[config.mk]
export PLATFORM = asap7
export DESIGN_NAME = dmem_arbiter
export DESIGN_NICKNAME = d
export VERILOG_FILES = /design/src/rtl/dmem_arbiter.sv
export SDC_FILE = /design/constraint.sdc
export NUM_CORES = 1
export LEC_CHECK = 0
export BUFFER_PORTS_ARGS = -buffer_cell BUFx4_ASAP7_75t_R
export CAP_MARGIN = 20
export CORE_MARGIN = 1
export CORE_UTILIZATION = 47
export CORNER = TC
export CTS_BUF_LIST = BUFx16f_ASAP7_75t_R
export CTS_CLUSTER_DIAMETER = 8
export DETAILED_ROUTE_END_ITERATION = 8
export PLACE_DENSITY = 0.85
export SLEW_MARGIN = 10
export SYNTH_ARGS = -nofsm -noshare
export SYNTH_HDL_FRONTEND = slang
export SYNTH_SLANG_ARGS = --single-unit
[constraint.sdc]
# times in ps, capacitances in fF
create_clock -name i_clk -period 671 [get_ports i_clk]
set_input_delay 67.1 -clock i_clk [delete_from_list [all_inputs] [get_ports i_clk]]
set_output_delay 67.1 -clock i_clk [all_outputs]
set_load 2 [all_outputs]
[src/rtl/dmem_arbiter.sv]
`default_nettype none
// ============================================================================
// Module   : dmem_arbiter
// Purpose  : Shares the single data-memory port between the core load/store
//            path (master 0) and a host/DMA requester (master 1). Master 0 has
//            fixed priority. Master 1 is guaranteed a slot after at most
//            MAX_BURST consecutive master-0 grants while it waits. Read data is
//            returned to the winning master one cycle after its grant.
// Ports    : i_clk, i_rst_n           - clock, synchronous active-low reset
//            i_mN_req/we/addr/wdata   - master N request (level) and payload
//            o_mN_gnt                 - master N granted this cycle (comb)
//            o_mN_rvalid/rdata        - master N read return (registered)
//            o_mem_we/addr/wdata      - memory port drive (comb mux)
//            i_mem_rdata              - memory combinational read data
// Revision : 1.0 - initial release
// ============================================================================
module dmem_arbiter #(
   parameter int ADDR_W    = 32,
   parameter int DATA_W    = 32,
   parameter int MAX_BURST = 4
) (
   input  logic              i_clk,
   input  logic              i_rst_n,
   // master 0 : core load/store path
   input  logic              i_m0_req,
   input  logic              i_m0_we,
   input  logic [ADDR_W-1:0] i_m0_addr,
   input  logic [DATA_W-1:0] i_m0_wdata,
   output logic              o_m0_gnt,
   output logic              o_m0_rvalid,
   output logic [DATA_W-1:0] o_m0_rdata,
   // master 1 : host / DMA
   input  logic              i_m1_req,
   input  logic              i_m1_we,
   input  logic [ADDR_W-1:0] i_m1_addr,
   input  logic [DATA_W-1:0] i_m1_wdata,
   output logic              o_m1_gnt,
   output logic              o_m1_rvalid,
   output logic [DATA_W-1:0] o_m1_rdata,
   // shared memory port
   output logic              o_mem_we,
   output logic [ADDR_W-1:0] o_mem_addr,
   output logic [DATA_W-1:0] o_mem_wdata,
   input  logic [DATA_W-1:0] i_mem_rdata
);

   // Burst limit forced into the 4-bit counter's legal range 1..15 so an
   // out-of-range parameter can never lock master 1 out or overflow.
   localparam logic [3:0] c_MAX_BURST = (MAX_BURST < 1)  ? 4'd1  :
                                        (MAX_BURST > 15) ? 4'd15 :
                                        4'(MAX_BURST);

   // ------------------------------------------------------------------------
   // State
   // ------------------------------------------------------------------------
   logic [3:0]        burst_cnt_q, burst_cnt_d;
   logic              m0_rvalid_q, m0_rvalid_d;
   logic              m1_rvalid_q, m1_rvalid_d;
   logic [DATA_W-1:0] m0_rdata_q,  m0_rdata_d;
   logic [DATA_W-1:0] m1_rdata_q,  m1_rdata_d;

   logic              w_m1_turn;
   logic              w_m0_gnt;
   logic              w_m1_gnt;

   // ------------------------------------------------------------------------
   // Grant decision
   // ------------------------------------------------------------------------
   // Master 1 takes the port under contention only once master 0 has used
   // its full burst allowance. Both grants are gated by reset so nothing can
   // reach memory while the block is held in reset.
   always_comb begin
      w_m1_turn = (burst_cnt_q >= c_MAX_BURST);
      w_m0_gnt  = i_rst_n & i_m0_req & (~i_m1_req | ~w_m1_turn);
      w_m1_gnt  = i_rst_n & i_m1_req & (~i_m0_req |  w_m1_turn);
   end

   assign o_m0_gnt = w_m0_gnt;
   assign o_m1_gnt = w_m1_gnt;

   // ------------------------------------------------------------------------
   // Memory port mux: idle port is driven to all zeros
   // ------------------------------------------------------------------------
   always_comb begin
      o_mem_we    = 1'b0;
      o_mem_addr  = '0;
      o_mem_wdata = '0;
      if (w_m0_gnt) begin
         o_mem_we    = i_m0_we;
         o_mem_addr  = i_m0_addr;
         o_mem_wdata = i_m0_wdata;
      end else if (w_m1_gnt) begin
         o_mem_we    = i_m1_we;
         o_mem_addr  = i_m1_addr;
         o_mem_wdata = i_m1_wdata;
      end
   end

   // ------------------------------------------------------------------------
   // Starvation counter
   // ------------------------------------------------------------------------
   // Counts master-0 grants taken while master 1 is waiting. Any cycle where
   // master 1 is not requesting (including a withdrawn request) or is served
   // restarts the count, so each new wait gets the full allowance.
   always_comb begin
      burst_cnt_d = burst_cnt_q;
      if (!i_m1_req || w_m1_gnt) begin
         burst_cnt_d = 4'd0;
      end else if (w_m0_gnt && (burst_cnt_q < c_MAX_BURST)) begin
         burst_cnt_d = burst_cnt_q + 4'd1;
      end
   end

   // ------------------------------------------------------------------------
   // Read return
   // ------------------------------------------------------------------------
   // rvalid pulses for the single cycle after a granted read; rdata only
   // updates on such a read and otherwise keeps the last returned word.
   always_comb begin
      m0_rvalid_d = w_m0_gnt & ~i_m0_we;
      m1_rvalid_d = w_m1_gnt & ~i_m1_we;
      m0_rdata_d  = m0_rvalid_d ? i_mem_rdata : m0_rdata_q;
      m1_rdata_d  = m1_rvalid_d ? i_mem_rdata : m1_rdata_q;
   end

   always_ff @(posedge i_clk) begin
      if (!i_rst_n) begin
         burst_cnt_q <= 4'd0;
         m0_rvalid_q <= 1'b0;
         m1_rvalid_q <= 1'b0;
         m0_rdata_q  <= '0;
         m1_rdata_q  <= '0;
      end else begin
         burst_cnt_q <= burst_cnt_d;
         m0_rvalid_q <= m0_rvalid_d;
         m1_rvalid_q <= m1_rvalid_d;
         m0_rdata_q  <= m0_rdata_d;
         m1_rdata_q  <= m1_rdata_d;
      end
   end

   assign o_m0_rvalid = m0_rvalid_q;
   assign o_m1_rvalid = m1_rvalid_q;
   assign o_m0_rdata  = m0_rdata_q;
   assign o_m1_rdata  = m1_rdata_q;

endmodule
`default_nettype wire

==> results.toml, run 1 <==
[logic_synthesis]
synth_nets = 567
synth.most_common_cell = "DFFHQNx1"
syn_area_per_cell_um2 = 0.135
async_flop_share_pct = 0
synth_common_cells = "70 x DFFHQNx1, 68 x INVx1, 65 x AO32x1"
synth.largest_area_cell = "DFFHQNx1"
synth_top_area_share_pct = 37.7
ys_ff_latch = 70
netlist-cell-type-count = 20
syn-cell-area_um2 = 54.2
yosysSeqAreaShare_pct = 37.7
ys.flop_type = "DFFHQNx1"
yosysWarnings = 1
synth_area_leaders = "DFFHQNx1 38%, AO32x1 14%, OA221x2 14%"
syn_inst = 401

[worst_setup_path]
crit_chain = "BUFx4, AND2x2, AO32x1, BUFx4"
worstPathRequired_ps = 604
critPathMaxStageDelay_ps = 111
r2r_start = "burst_cnt_q[3]"
path_class = "input pin to primary output"
critPathBufInv = 2
startpoint = "i_rst_n"
crit_arrival_ps = 339
r2r_setup_slack_ps = 342
crit_family = "simple AND/OR/NAND/NOR gates"
endpoint_kind = "primary output"
startpoint_type = "input pin"
r2r_end = "o_m0_rdata[29]"
crit_path_frequent_cell = "BUFx4"
slowest_stage = "AND2x2"
worstSetupEndpoint = "o_mem_addr[2]"
crit_cells = 4
crit_path_max_fanout = 69
reg2reg_depth = 4

[placed_design]
numPortBuffers = 298
place_hpwl_um = 1500
gp_congestion = 0.606

[sta]
period_minus_slack_ps = 406
slew_violations = 0
tns_ps = 0
relSlewSlack_pct = 25.8
fin_skew_ps = 3.65
rsz0062_at_grt = "false"
finalSetupViolCount = 0
hold_violations = 0
hold_slack_ps = 63.0
max_freq_mhz = 2460
fin_crit_sh_pct = 60.5
tightest_slew_ps = 237

[run]
drv_cap = 0

[outcome]
status = "completed"

[routing]
route.m4.wl_um = 307
drc = 0
antenna_left = 0
drtPass1Iterations = 4
drt-initial-drc-count = 201
wl_per_cell_um = 2.64
dr_wl_m3_um = 891
num_vias = 5710
wl_m2_um = 625
vias_per_cell = 7.67
finalWirelength_um = 1970

[pwr]
power_density_nw_per_um2 = 4490
p_leak_uw = 0.0906
ir_drop_mv = 2.42

[clock_network]
postCtsHoldBufs = 0
numCtsBuffers = 9
worstSkewPairLatency_ps = 46
cts_tree = "done"
htree_levels = 3
clock_sinks = 70
cts-root-buf = "BUFx16f"
cts_setup_buffers = 0
clk_path_buf_depth = 2
cts_resized = 0
clkSlewWorstSetupHoldPaths_ps = 10

[floorplanning]
rows = 39
dieWidth_um = 12.7
core-area_um2 = 113
io_pins = 299
dieArea_um2 = 162
initial_utilization_pct = 48.1
fp.dieH_um = 12.7

[min_path]
hp-class = "input pin to flop"

[layout]
fill_cells = 537
area_delta_synth_final_pct = 60.2
nNetsFinal = 827
diodes = 0
drive_above_1_share_pct = 58.0

[global_routing]
grt_pass1_vias = 5303
grt_max_degree = 70
gr-total-overflow = 0
grt_pass1_wl_um = 2930
track_usage_pct = 14.0
layout by cell type (no fill, tap or decap), drive strengths merged, types with 2 or more instances in the layout:
cell type  synthesis  layout
AND2               3       3
BUF               53     312
OR3               32      32
OA211             32      32
AND5               3       3
OR4               32      32
INV               68      74
AND3               2       2
NAND2              3       3
OA221             32      32
DFFHQN            70      70
AO32              65      65
stage by stage:
step / instances / util (%) / power [uW] / cell area [um2] / setup slack, ps
floorplan: 401 / - / 180 / 54.2 / 382
global placement: 728 / 73.8 / 229 / 83.1 / 270
detailed placement: 728 / 73.8 / 230 / 83.1 / 268
CTS: 744 / 77.0 / 389 / 86.7 / 267
global route: 744 / 77.0 / 397 / 86.7 / 250
finish: 744 / 77.0 / 389 / 86.7 / 265
logic make-up after synthesis:
group,share of synthesized area [%]
flip-flops,37.7
XOR/XNOR,0.296
buffers and inverters,13.0
other,0.0808
AO/OA/AOI/OAI,35.0
AND/OR/NAND/NOR,13.9
registers in the layout (all words and copies together), names as in the netlist:
name         flops
o_m1_rdata      32
o_m0_rdata      32
burst_cnt_q      4
o_m1_rvalid      1
o_m0_rvalid      1
worst min-delay path by stage:
stage / startpoint / endpoint / slack (ps) / cells after the start
floorplan: burst_cnt_q[0] / burst_cnt_q[0] / 69 / 1
global placement: burst_cnt_q[0] / burst_cnt_q[0] / 70 / 1
detailed placement: burst_cnt_q[0] / burst_cnt_q[0] / 71 / 1
CTS: i_m1_req / burst_cnt_q[1] / 62 / 2
global route: i_m1_req / burst_cnt_q[1] / 60 / 2
finish: i_m1_req / burst_cnt_q[1] / 63 / 2
cell type report:
cell class / count / area [um2] / share of cell area [%]
Multi-Input combinational cell: 209 / 26.6 / 30.7
Timing Repair Buffer: 302 / 30.8 / 35.5
Clock buffer: 10 / 3.21 / 3.70
Inverter: 68 / 2.97 / 3.43
Tap cell: 78 / 2.27 / 2.62
Clock inverter: 6 / 0.423 / 0.487
Tie cell: 1 / 0.0437 / 0.0504
Sequential cell: 70 / 20.4 / 23.5
power by group:
| part | leakage (uW) | switching [uW] | internal [uW] | total [uW] |
|---|---|---|---|---|
| logic | 0.0695 | 38.7 | 54.8 | 93.6 |
| clock network | 0.00555 | 56.6 | 105 | 162 |
| registers | 0.0155 | 1.73 | 132 | 134 |
| total | 0.0906 | 97.0 | 292 | 389 |
metal layers:
metal	global-route usage, %	vias up	part of all wire [%]
M4	7.69	176	16
M5	5.62	4	7.2
M2	29.8	2884	32
M1	-	2070	-
M6	0	0	0
M7	0	-	0
M3	26.1	576	45
Power figures use the tool's default switching activity.
==> run 2: changes to the inputs <==
--- a/config.mk
+++ b/config.mk
@@ -5,15 +5,16 @@
 export SDC_FILE = /design/constraint.sdc
 export NUM_CORES = 1
 export LEC_CHECK = 0
+export ABC_AREA = 1
 export BUFFER_PORTS_ARGS = -buffer_cell BUFx4_ASAP7_75t_R
 export CAP_MARGIN = 20
 export CORE_MARGIN = 1
-export CORE_UTILIZATION = 47
+export CORE_UTILIZATION = 42
 export CORNER = TC
 export CTS_BUF_LIST = BUFx16f_ASAP7_75t_R
 export CTS_CLUSTER_DIAMETER = 8
 export DETAILED_ROUTE_END_ITERATION = 8
-export PLACE_DENSITY = 0.85
+export PLACE_DENSITY = 0.77
 export SLEW_MARGIN = 10
 export SYNTH_ARGS = -nofsm -noshare
 export SYNTH_HDL_FRONTEND = slang
==> constraint.sdc (replaced) <==
# times in ps, capacitances in fF
create_clock -name i_clk -period 360 [get_ports i_clk]
set_input_delay 36 -clock i_clk [delete_from_list [all_inputs] [get_ports i_clk]]
set_output_delay 36 -clock i_clk [all_outputs]
set_load 2 [all_outputs]
==> results.toml, run 2 <==
[layout]
mostFrequentLayoutCells = "298 x BUFx4, 74 x INVx1, 70 x DFFHQNx1"
area_delta_synth_final_pct = 51.5
final_cell_area_um2 = 96.9
final_common_cell = "BUFx4"
drive_above_1_share_pct = 46.6
diodes = 0
nNetsFinal = 904
fill_cells = 766

[clock_network]
clk_path_buf_depth = 2
cts_resized = 0
clkSlewWorstSetupHoldPaths_ps = 10
cts-root-buf = "BUFx16f"
htree_levels = 3
numCtsBuffers = 9
postCtsHoldBufs = 0
cts_setup_buffers = 0
cts_tree = "done"
clock_sinks = 70
worstSkewPairLatency_ps = 46

[global_routing]
track_usage_pct = 11.7
grt_pass1_wl_um = 3010
grt_max_degree = 61
grt_pass1_vias = 5633
gr-total-overflow = 0

[routing]
finalWirelength_um = 2030
wl_per_cell_um = 2.44
num_vias = 5830
antenna_left = 0
drtPass1Iterations = 4
drc = 0
drt-initial-drc-count = 87
vias_per_cell = 7.01

[floorplanning]
dieWidth_um = 14.3
core-area_um2 = 150
fp.dieH_um = 14.3
initial_utilization_pct = 42.8
dieArea_um2 = 206
io_pins = 299
rows = 45

[worst_setup_path]
crit_arrival_ps = 309
startpoint = "burst_cnt_q[2]"
endpoint_kind = "primary output"
worstPathRequired_ps = 324
startpoint_type = "flop"
crit_path_max_fanout = 60
r2r_start = "burst_cnt_q[2]"
path_class = "flop to primary output"

[sta]
tightest_slew_ps = 175
rsz0062_at_grt = "false"
relSlewSlack_pct = 45.4
finalSetupViolCount = 0
hold_slack_ps = 21.1
tns_ps = 0
max_freq_mhz = 2890
period_minus_slack_ps = 345
fin_ws_ps = 14.5
fin_crit_sh_pct = 96.0
fin_skew_ps = 3.58
hold_violations = 0
slew_violations = 0

[logic_synthesis]
syn_area_per_cell_um2 = 0.138
synth_top_area_share_pct = 31.9
synth_area_leaders = "DFFHQNx1 32%, NAND3x1 16%, OAI21x1 12%"
synth_common_cells = "72 x INVx1, 70 x DFFHQNx1, 67 x OAI21x1"
syn-cell-area_um2 = 64.0
yosysWarnings = 1
async_flop_share_pct = 0
yosysSeqAreaShare_pct = 31.9
synth.most_common_cell = "INVx1"
syn_inst = 465
ys_ff_latch = 70
netlist-cell-type-count = 20
synth_nets = 631
synth.largest_area_cell = "DFFHQNx1"
ys.flop_type = "DFFHQNx1"

[pwr]
p_leak_uw = 0.0969
power_density_nw_per_um2 = 7130
ir_drop_mv = 3.73

[outcome]
status = "completed"

[placed_design]
gp_congestion = 0.650
numPortBuffers = 298
place_area_um2 = 93.7
place_hpwl_um = 1640
dp_slack_ps = 82.9

[run]
drv_cap = 0

[min_path]
hold_start = "i_m1_req"
hp-class = "input pin to flop"
run 2: changes by cell type after synthesis, sizes merged, moves of 2 or more:
cell,change
BUF,-5
AOI21,+66
AO22,+65
OR3,-32
AND5,-3
AO32,-65
AND2,-2
NOR2,+2
OA211,-32
INV,+5
OA221,-32
OAI21,+67
OR4,-32
NAND3,+63
run 2: area by class of cell:
type                       count  area, um2  area share (%)
clock buffer                   9       2.89            2.98
multi-input combinational    273       35.6            36.8
clock inverter                 6      0.292           0.301
tap                           90       2.62            2.71
timing repair buffer         310       31.8            32.8
tie                            1     0.0437          0.0451
sequential                    70       20.4            21.1
inverter                      73       3.25            3.36
run 2: path summary, 6_finish.rpt:
kind | end | slack [ps] | cells past startpoint
max | o_mem_addr[4] | 15 | 5
min | burst_cnt_q[2] | 21 | 2
max reg2reg | o_m0_rdata[13] | 98 | 5
min reg2reg | o_m1_rdata[8] | 63 | 3
run 2: metal layers:
| metal | GRT usage (%) | vias to the layer above | wire length [um] |
|---|---|---|---|
| M2 | 22.8 | 2950 | 669 |
| M5 | 8.69 | 0 | 252 |
| M4 | 7.18 | 245 | 276 |
| M1 | - | 2150 | - |
| M6 | 0 | 0 | 0 |
| M7 | 0 | - | 0 |
| M3 | 19.9 | 485 | 828 |
run 2: through the flow:
stage               cells  total power (uW)  util (%)
floorplan             465               337         -
global placement      817               426      62.7
detailed placement    817               427      62.7
CTS                   832               694      64.8
global route          832               707      64.8
finish                832               691      64.8
run 2: logic make-up after synthesis:
kind of cell / after synthesis / share of synthesized area (%)
other: 1 / 0.0684
flip-flops: 70 / 31.9
buffers and inverters: 121 / 12.3
AO/OA/AOI/OAI: 198 / 38.0
XOR/XNOR: 1 / 0.251
AND/OR/NAND/NOR: 74 / 17.4
run 2: worst max-delay path, cell delays in order (launching register included):
cell,delay [ps]
DFFHQNx1,62
AND2x2,30
AOI21x1,14
BUFx3,41
AO22x2,55
BUFx4,28
run 2: report_power, final:
part	total [uW]	switching, uW	internal (uW)	leakage (uW)
clock network	269	95.1	174	0.00481
registers	244	1.90	242	0.0154
logic	178	84.8	92.7	0.0766
total	691	182	509	0.0969
==> run 3: changes to the inputs <==
--- a/config.mk
+++ b/config.mk
@@ -8,6 +8,7 @@
 export ABC_AREA = 1
 export BUFFER_PORTS_ARGS = -buffer_cell BUFx4_ASAP7_75t_R
 export CAP_MARGIN = 20
+export CORE_ASPECT_RATIO = 1.75
 export CORE_MARGIN = 1
 export CORE_UTILIZATION = 42
 export CORNER = TC
@@ -15,6 +16,7 @@
 export CTS_CLUSTER_DIAMETER = 8
 export DETAILED_ROUTE_END_ITERATION = 8
 export PLACE_DENSITY = 0.77
+export RECOVER_POWER = 50
 export SLEW_MARGIN = 10
 export SYNTH_ARGS = -nofsm -noshare
 export SYNTH_HDL_FRONTEND = slang
==> results.toml, run 3 (synthesis results as in run 2) <==
[pwr]
power_density_nw_per_um2 = 7070
finalPower_uw = 693
p_leak_uw = 0.0972
ir_drop_mv = 3.25

[routing]
wl_per_cell_um = 2.27
antenna_left = 0
vias_per_cell = 6.42
wl_m2_um = 601
drc = 0
finalWirelength_um = 1970
num_vias = 5557
drtPass1Iterations = 3
drt-initial-drc-count = 56
dr_wl_m3_um = 929
route.m4.wl_um = 285

[worst_setup_path]
crit_arrival_ps = 306
endpoint_kind = "primary output"
crit_chain = "AND2x2, AOI21x1, BUFx6f, AO22x2, BUFx4"
r2r_start = "burst_cnt_q[2]"
crit_path_max_fanout = 66
worstPathRequired_ps = 324
critPathMaxStageDelay_ps = 62
slowest_stage = "DFFHQNx1"
startpoint_type = "flop"
path_class = "flop to primary output"
startpoint = "burst_cnt_q[2]"

[sta]
finalSetupViolCount = 0
fin_ws_ps = 18.4
max_freq_mhz = 2930
fin_crit_sh_pct = 94.9
hold_violations = 0
tightest_slew_ps = 165
relSlewSlack_pct = 48.4
rsz0062_at_grt = "false"
tns_ps = 0
fin_skew_ps = 3.52
slew_violations = 0
period_minus_slack_ps = 342

[outcome]
status = "completed"

[layout]
fill_cells = 800
area_delta_synth_final_pct = 53.2
diodes = 0
mostFrequentLayoutCells = "298 x BUFx4, 73 x INVx1, 70 x DFFHQNx1"
regArea_um2 = 20.4
nNetsFinal = 907
multi_input_area_um2 = 35.6
drive_above_1_share_pct = 47.0
final_common_cell = "BUFx4"

[floorplanning]
dieArea_um2 = 208
dieWidth_um = 11.3
initial_utilization_pct = 42.5
io_pins = 299
rows = 60
core-area_um2 = 150
fp.dieH_um = 18.3

[placed_design]
numPortBuffers = 298
dp_slack_ps = 79.3
place_hpwl_um = 1600
gp_congestion = 0.561

[clock_network]
postCtsHoldBufs = 0
cts_resized = 0
htree_levels = 3
cts_tree = "done"
clkSlewWorstSetupHoldPaths_ps = 10
clock_sinks = 70
clk_path_buf_depth = 2
cts_setup_buffers = 0
numCtsBuffers = 9
worstSkewPairLatency_ps = 47
cts-root-buf = "BUFx16f"

[min_path]
hp-class = "input pin to flop"
hold_start = "i_m1_req"

[global_routing]
grt_pass1_vias = 5642
track_usage_pct = 11.4
grt_pass1_wl_um = 2960
grt_max_degree = 67
gr-total-overflow = 0

[run]
drv_cap = 0
[run 3: cell count changes in the layout (fill, tap and decap cells not counted)]
cell | before | now
BUFx6f | 5 | 3
INVx2 | 4 | 5
INVx1 | 74 | 73
BUFx2 | 0 | 1
BUFx3 | 7 | 10
BUFx10 | 0 | 1
[run 3: worst max-delay path: cells and delay by family (launching register included)]
kind            cells  cell delay, ps
flops               1              62
buf+inv             2              67
simple gates        1              31
compound gates      2              67
[run 3: power by group]
part | switching [uW] | internal (uW)
sequential | 1.93 | 242
combinational | 83.8 | 93.3
clock | 97.7 | 174
[run 3: metrics by stage]
step	util, %	cell area, um2	cells	hold WS, ps
2_1_floorplan	-	64.0	465	38.6
3_3_place_gp	63.1	94.9	850	62.9
3_5_place_dp	63.1	94.9	850	63.4
4_1_cts	65.2	98.1	865	19.6
5_1_grt	65.2	98.0	865	20.3
6_report	65.2	98.0	865	21.1
[run 3: layout make-up]
class | instances | area share, %
tie | 1 | 0.0446
clock buffer | 9 | 2.94
tap | 120 | 3.57
sequential | 70 | 20.8
multi-input combinational | 273 | 36.3
timing repair buffer | 313 | 32.6
clock inverter | 6 | 0.312
inverter | 73 | 3.32
[run 3: worst paths after layout]
| check | to | slack (ps) | cells past startpoint |
|---|---|---|---|
| worst max-delay path | o_mem_addr[21] | 18 | 5 |
| worst min-delay path | burst_cnt_q[2] | 21 | 2 |
| worst max register to register | o_m0_rdata[2] | 52 | 5 |
| worst min register to register | o_m1_rdata[11] | 63 | 3 |
[run 3: per-layer routing]
metal,global-route usage [%],share of wire [%]
M6,0,0
M3,22.7,47
M4,6.45,14
M7,0,0
M2,21.4,31
M5,5.60,7.6
